**src/rtl/mc_ctrl_pkg.sv**
```systemverilog
// Shared encodings for the multi-cycle control sequencer, the datapath muxes and ALU control.
package mc_ctrl_pkg;

  typedef enum logic [2:0] {
    S_FETCH  = 3'd0,
    S_DECODE = 3'd1,
    S_EXEC   = 3'd2,
    S_MEM    = 3'd3,
    S_WB     = 3'd4,
    S_TRAP   = 3'd5
  } state_e;

  localparam logic [6:0] OPC_LUI    = 7'b0110111;
  localparam logic [6:0] OPC_AUIPC  = 7'b0010111;
  localparam logic [6:0] OPC_JAL    = 7'b1101111;
  localparam logic [6:0] OPC_OPIMM  = 7'b0010011;
  localparam logic [6:0] OPC_OP     = 7'b0110011;
  localparam logic [6:0] OPC_LOAD   = 7'b0000011;
  localparam logic [6:0] OPC_STORE  = 7'b0100011;
  localparam logic [6:0] OPC_BRANCH = 7'b1100011;

  typedef enum logic [3:0] {
    CLS_LUI, CLS_AUIPC, CLS_JAL, CLS_OPIMM, CLS_OP,
    CLS_LOAD, CLS_STORE, CLS_BRANCH, CLS_ILLEGAL
  } opc_class_e;

  localparam logic [1:0] ALU_ADD    = 2'b00;
  localparam logic [1:0] ALU_SUB    = 2'b01;
  localparam logic [1:0] ALU_RFUNCT = 2'b10;
  localparam logic [1:0] ALU_IFUNCT = 2'b11;

  localparam logic [1:0] WB_ALU  = 2'b00;
  localparam logic [1:0] WB_IMM  = 2'b01;
  localparam logic [1:0] WB_MEM  = 2'b10;
  localparam logic [1:0] WB_LINK = 2'b11;

  localparam logic PC_PLUS4 = 1'b0;
  localparam logic PC_ALU   = 1'b1;

  function automatic opc_class_e classify(input logic [6:0] opc);
    case (opc)
      OPC_LUI:    classify = CLS_LUI;
      OPC_AUIPC:  classify = CLS_AUIPC;
      OPC_JAL:    classify = CLS_JAL;
      OPC_OPIMM:  classify = CLS_OPIMM;
      OPC_OP:     classify = CLS_OP;
      OPC_LOAD:   classify = CLS_LOAD;
      OPC_STORE:  classify = CLS_STORE;
      OPC_BRANCH: classify = CLS_BRANCH;
      default:    classify = CLS_ILLEGAL;
    endcase
  endfunction

endpackage

```
**src/rtl/mc_mem_timeout.sv**
```systemverilog
// Counts consecutive stalled memory-request cycles; expired flags the last
// tolerated stall cycle so the sequencer can trap on the following edge.
module mc_mem_timeout #(
  parameter int MEM_TIMEOUT = 16,
  parameter int TO_W        = 8
) (
  input  logic clk,
  input  logic rst_n,
  input  logic req,
  input  logic ready,
  input  logic state_change,
  output logic expired
);

  logic [TO_W-1:0] cnt_q, cnt_d;

  // A ready in the same cycle completes the access, so it masks expiry.
  assign expired = req && !ready && (cnt_q >= TO_W'(MEM_TIMEOUT - 1));

  always_comb begin
    cnt_d = cnt_q;
    if (ready || state_change || !req) cnt_d = '0;
    else if (!expired)                 cnt_d = cnt_q + TO_W'(1);
  end

  always_ff @(posedge clk) begin
    if (!rst_n) cnt_q <= '0;
    else        cnt_q <= cnt_d;
  end

endmodule

```
**src/rtl/mc_ctrl_seq.sv**
```systemverilog
// Multi-cycle RV32 control sequencer: FETCH/DECODE/EXEC/MEM/WB with memory handshake.
// Optional MC_CTRL_SEQ_PERF_EN adds retired_cnt / cycle_cnt performance counters.
module mc_ctrl_seq
  import mc_ctrl_pkg::*;
#(
  parameter int MEM_TIMEOUT = 16,
  parameter int TO_W        = 8
) (
  input  logic        clk,
  input  logic        rst_n,
  input  logic [6:0]  opcode,
  input  logic        branch_taken,
  input  logic        mem_ready,
  output logic        mem_req,
  output logic        mem_we,
  output logic        addr_sel,
  output logic        ir_write,
  output logic        pc_write,
  output logic        pc_src,
  output logic [1:0]  alu_op,
  output logic        alu_src,
  output logic [1:0]  wb_sel,
  output logic        reg_write,
  output logic        trap,
`ifdef MC_CTRL_SEQ_PERF_EN
  output logic [31:0] retired_cnt,
  output logic [31:0] cycle_cnt,
`endif
  output logic [2:0]  state
);

  state_e     state_q, state_d;
  opc_class_e cls_q, cls_d;
  logic       expired;
  logic       state_change;

  assign state_change = (state_d != state_q);
  assign state        = state_q;

  mc_mem_timeout #(.MEM_TIMEOUT(MEM_TIMEOUT), .TO_W(TO_W)) u_timeout (
    .clk          (clk),
    .rst_n        (rst_n),
    .req          (mem_req),
    .ready        (mem_ready),
    .state_change (state_change),
    .expired      (expired)
  );

  always_comb begin
    state_d = state_q;
    cls_d   = cls_q;
    case (state_q)
      S_FETCH: begin
        if (mem_ready)    state_d = S_DECODE;
        else if (expired) state_d = S_TRAP;
      end
      S_DECODE: begin
        cls_d   = classify(opcode);
        state_d = (cls_d == CLS_ILLEGAL) ? S_TRAP : S_EXEC;
      end
      S_EXEC: begin
        case (cls_q)
          CLS_BRANCH:          state_d = S_FETCH;
          CLS_LOAD, CLS_STORE: state_d = S_MEM;
          default:             state_d = S_WB;
        endcase
      end
      S_MEM: begin
        if (mem_ready)    state_d = (cls_q == CLS_STORE) ? S_FETCH : S_WB;
        else if (expired) state_d = S_TRAP;
      end
      S_WB:    state_d = S_FETCH;
      default: state_d = S_TRAP;
    endcase
  end

  always_ff @(posedge clk) begin
    if (!rst_n) begin
      state_q <= S_FETCH;
      cls_q   <= CLS_ILLEGAL;
    end else begin
      state_q <= state_d;
      cls_q   <= cls_d;
    end
  end

  // Moore decode of state and latched class; only FETCH and EXEC/BRANCH look at inputs.
  always_comb begin
    mem_req   = 1'b0;
    mem_we    = 1'b0;
    addr_sel  = 1'b0;
    ir_write  = 1'b0;
    pc_write  = 1'b0;
    pc_src    = PC_PLUS4;
    alu_op    = ALU_ADD;
    alu_src   = 1'b0;
    wb_sel    = WB_ALU;
    reg_write = 1'b0;
    trap      = 1'b0;
    case (state_q)
      S_FETCH: begin
        mem_req  = 1'b1;
        ir_write = mem_ready;
        pc_write = mem_ready;
      end
      S_EXEC: begin
        case (cls_q)
          CLS_OP:    alu_op = ALU_RFUNCT;
          CLS_OPIMM: begin alu_op = ALU_IFUNCT; alu_src = 1'b1; end
          CLS_LOAD, CLS_STORE, CLS_AUIPC: alu_src = 1'b1;
          CLS_JAL: begin
            alu_src  = 1'b1;
            pc_write = 1'b1;
            pc_src   = PC_ALU;
          end
          CLS_BRANCH: begin
            alu_op   = ALU_SUB;
            pc_write = branch_taken;
            pc_src   = PC_ALU;
          end
          default: ;
        endcase
      end
      S_MEM: begin
        mem_req  = 1'b1;
        addr_sel = 1'b1;
        mem_we   = (cls_q == CLS_STORE);
        alu_src  = 1'b1;
      end
      S_WB: begin
        reg_write = 1'b1;
        case (cls_q)
          CLS_LUI:  wb_sel = WB_IMM;
          CLS_LOAD: wb_sel = WB_MEM;
          CLS_JAL:  wb_sel = WB_LINK;
          default:  wb_sel = WB_ALU;
        endcase
      end
      S_TRAP:  trap = 1'b1;
      default: ;
    endcase
  end

`ifdef MC_CTRL_SEQ_PERF_EN
  logic [31:0] retired_q, cycle_q;
  logic        retire;

  // An instruction retires on its final cycle, whichever state that is.
  assign retire = (state_q == S_WB)
               || (state_q == S_MEM  && cls_q == CLS_STORE && mem_ready)
               || (state_q == S_EXEC && cls_q == CLS_BRANCH);

  always_ff @(posedge clk) begin
    if (!rst_n) begin
      retired_q <= '0;
      cycle_q   <= '0;
    end else begin
      if (state_q != S_TRAP) cycle_q   <= cycle_q + 32'd1;
      if (retire)            retired_q <= retired_q + 32'd1;
    end
  end

  assign retired_cnt = retired_q;
  assign cycle_cnt   = cycle_q;
`endif

endmodule

```
**config.mk**
```make
export PLATFORM = ihp-sg13g2
export DESIGN_NAME = mc_ctrl_seq
export DESIGN_NICKNAME = d
export VERILOG_FILES = /design/src/rtl/mc_ctrl_pkg.sv /design/src/rtl/mc_mem_timeout.sv /design/src/rtl/mc_ctrl_seq.sv
export SDC_FILE = /design/constraint.sdc
export NUM_CORES = 1
export LEC_CHECK = 0
export ABC_AREA = 1
export BUFFER_PORTS_ARGS = -buffer_cell sg13g2_buf_2
export CAP_MARGIN = 20
export CORE_MARGIN = 24
export CORE_UTILIZATION = 50
export DETAILED_ROUTE_END_ITERATION = 16
export GPL_TIMING_DRIVEN = 0
export MAX_ROUTING_LAYER = Metal4
export PLACE_DENSITY = 0.87
export SYNTH_ARGS = -nofsm -noshare
export SYNTH_HDL_FRONTEND = slang
export SYNTH_HIERARCHICAL = 1
export SYNTH_SLANG_ARGS = --single-unit
```
**constraint.sdc**
```tcl
create_clock -name clk -period 1.4 [get_ports clk]
set_input_delay 0.07 -clock clk [delete_from_list [all_inputs] [get_ports clk]]
set_output_delay 0.07 -clock clk [all_outputs]
set_load 0.02 [all_outputs]
```
==> summary.txt <==
Detailed routing
  – Metal3 wire length: between 2000 and 2500 um
  – DRT Pass-1 Iters: 4
  – Wire length on Metal2: 2420 um
  – Antenna viol nets, final: 0
  – Drt total wl: around 4800 um
  – Vias/cell: 5.54
  – Via count: 1362
  – WL/cell: ~20 um
  – Initial drt markers: 173
  – WL Metal4: between 300 and 400 um
  – Remaining DRCs: 0

Logic synthesis
  – Yosys cell types: 24
  – Compound-gate portion of the synthesized area: 0.109
  – Post-synthesis cell area: roughly 2100 um2
  – Register area share after synthesis: 0.352
  – Synth Register Bits: 15
  – Mux cell area share after synthesis: 0
  – Top cells by area, synth: dfrbpq_1, nand2_1, nor2_1, a21oi_1, nand3_1
  – Top cells by count, synth: nand2_1, nor2_1, inv_1
  – Count leader, synth: nand2_1
  – Synth warnings: 4
  – Simple-gate share of the synthesized area: 0.430
  – Area leader, netlist: dfrbpq_1
  – XOR/XNOR Fraction of Synth Area: 0.0278
  – Yosys top cell area share: 0.352
  – Main combinational cell family by area after synthesis: simple AND/OR/NAND/NOR gates
  – Gate Count Post-Synth: between 150 and 200
  – Mean Syn Cell Area: 11.9 um2
  – Top_reg_cell synth: dfrbpq_1

STA
  – Fmax: about 0.67 GHz
  – Worst slew pin tran: approximately 210 ps
  – Minimum clock period: around 1500 ps
  – Final worst setup slack: -89.6 ps
  – Setup violators final: 7
  – Slew Viols, Final: 0
  – Fin crit share: 1.06
  – Clk_skew: 8.32 ps
  – Hold Vio Cnt, Final: 0
  – RSZ-0062 raised after global routing: true
  – Worst hold slack: 76.5 ps
  – Rel. slew slack: 0.917
  – Pins over their fanout limit: 0

Worst setup path
  – WS Path Type: reg2reg
  – Worst Setup Start Kind: flop
  – CP max stage cell: dfrbpq_2
  – Worst-path maximum fanout: 7
  – CP delay by family, top: simple AND/OR/NAND/NOR gates
  – Worst Path Required: 1450 ps
  – Kind of end point of the critical path: flop
  – CP Buf/Inv Count: 3
  – Worst path max stage delay: ~200 ps
  – Critical path arrival: 1540 ps
  – Critical-path cell list: buf_8, nand3_1, nand2_2, nand2b_2, nor2_2, inv_1, nand3_1, nand3_1, nand2_2, nor2_2, nand2_2, nor2_2, nor2b_2, inv_4, nor2_1

Status
  – Failing checks: negative setup slack
  – Status: complete, but fails checks

Finish
  – Final core utilization: 0.711
  – Post-route cell area: 2770 um2
  – Antenna fix cells: 0
  – Final non-filler cell total: between 200 and 250
  – Area growth syn-to-layout: 32.5%
  – Share of layout cells above drive strength 1: 0.317
  – # nets final: about 260
  – Fillers: around 190

Power and ir drop
  – Net switching power: 405 uW
  – Flop pwr share: 0.518
  – P per Cell Area: between 400 and 500 nW/um2
  – Comb pwr share: 0.335
  – Switching share of power: 0.312
  – Clock power frac: 0.147
  – Maximum vdd drop: ~7.3 mV
  – Internal power: about 900 uW
  – Leakage power total: 0.0866 uW
  – Overall power: 1300 uW

Clocking
  – Total CTS buffers: 5
  – Worst-path clk slew: roughly 60 ps
  – Number of hold buffers added after CTS: 0
  – Root Driver: buf_2
  – Clock latency on the worst-skew pair: around 180 ps
  – Clock sinks: 15
  – CTS tree: built
  – Longest Clk Path Bufs: 2
  – H-tree Lvls: 2

Place
  – Final GP Congestion: between 0.6 and 0.7
  – Area after DPL: roughly 2400 um2
  – Post-DP HPWL: 3160 um
  – I/O Buffers: 26
  – Placed Cells: around 220

Floorplan
  – Die ar.: between 10000 and 15000 um2
  – Ports: 27
  – Well Taps: 0
  – Vert. Die Dim: 113 um
  – Site Rows: 16
  – Die Span X: 113 um
  – Initial Util: 0.536
  – Core ar.: 3890 um2

Global route
  – Largest net degree at the start of global routing: 9
  – Global-route wire length before repair: ~6400 um
  – Antenna violations before repair: 0
  – Vias in the first global route: roughly 1200
  – Grt ovf: 0
  – Tot GR Track Use: 0.0623

Flow run
  – Max-cap viol count: 0

Min path
  – HP Class: in2reg
path summary, 6_finish.rpt:
kind                                         start            endpoint  slack, ps  cells past startpoint
worst min-delay path                         rst_n            cls_q[2]         80                      3
worst max register to register            state[0]  u_timeout/cnt_q[3]        -90                     15
worst max-delay path                      state[0]  u_timeout/cnt_q[3]        -90                     15
worst min register to register  u_timeout/cnt_q[4]  u_timeout/cnt_q[4]        290                      2
cells in the final DEF, fill, tap and decap left out, types with 2 or more instances in the layout:
cell type and instances:
buf_2 32, nand2_1 29, buf_1 23, inv_1 19
nor2_1 19, tiehi 15, nand3_1 13, nor2_2 12
dfrbpq_1 12, nand2_2 10, a21oi_1 10, nor3_1 9
o21ai_1 7, a21oi_2 6, inv_2 5, nor3_2 3
nor2b_1 3, dfrbpq_2 3, inv_4 2, xor2_1 2
nor2b_2 2, xnor2_1 2
state kept, by name (all words and copies together) (netlist names):
signal           count
cls_q                4
state                3
u_timeout/cnt_q      8
worst reg2reg max path, stage by stage (launching register included):
cell,delay (ps)
dfrbpq_2,200
buf_8,90
nand3_1,90
nand2_2,70
nand2b_2,50
nor2_2,60
inv_1,40
nand3_1,130
nand3_1,90
nand2_2,60
nor2_2,60
nand2_2,60
nor2_2,60
nor2b_2,140
inv_4,70
nor2_1,80
logic make-up after synthesis:
logic type             count (synthesis)
AND/OR/NAND/NOR                      105
other                                  2
buffers and inverters                 26
AO/OA/AOI/OAI                         24
flip-flops                            15
XOR/XNOR                               4
area by class of cell:
type / instances / area (um2) / area share
repair buffers: 49 / 421 / 0.152
clock inverters: 1 / 5.44 / 0.00197
tie cells: 15 / 109 / 0.0394
flip-flops and latches: 15 / 740 / 0.268
inverters: 26 / 174 / 0.0630
clock buffers: 7 / 59.9 / 0.0217
multi-input cells: 133 / 1260 / 0.454
metrics by stage:
| stage | setup slack [ps] | TNS, ps |
|---|---|---|
| after detailed placement | -265 | -1870 |
| final | -89.6 | -368 |
| after global placement | -105 | -648 |
| after CTS | 3.95 | 0 |
| after floorplan | 4.99 | 0 |
| after global routing | -170 | -1060 |
layer usage:
layer	part of all wire	up-vias	GRT usage
Metal5	0	-	-
Metal4	0.069	0	0
Metal3	0.43	62	0.0731
Metal2	0.50	608	0.110
Metal1	-	692	-
power groups by stage:
stage / sequential [uW] / clock, uW / combinational, uW
global route: 677 / 216 / 477
global placement: 692 / 0 / 302
floorplan: 691 / 0 / 213
CTS: 672 / 194 / 361
finish: 674 / 191 / 435
detailed placement: 684 / 0 / 321
timing repair:
| item | 4_1_cts | 5_1_grt |
|---|---|---|
| setup buffers | 4 | 18 |
| resized for setup | 6 | 14 |
| pin swaps | 2 | 13 |
| endpoints found under the setup margin | 9 | 7 |
No activity file was read; power rests on OpenSTA's default activity.
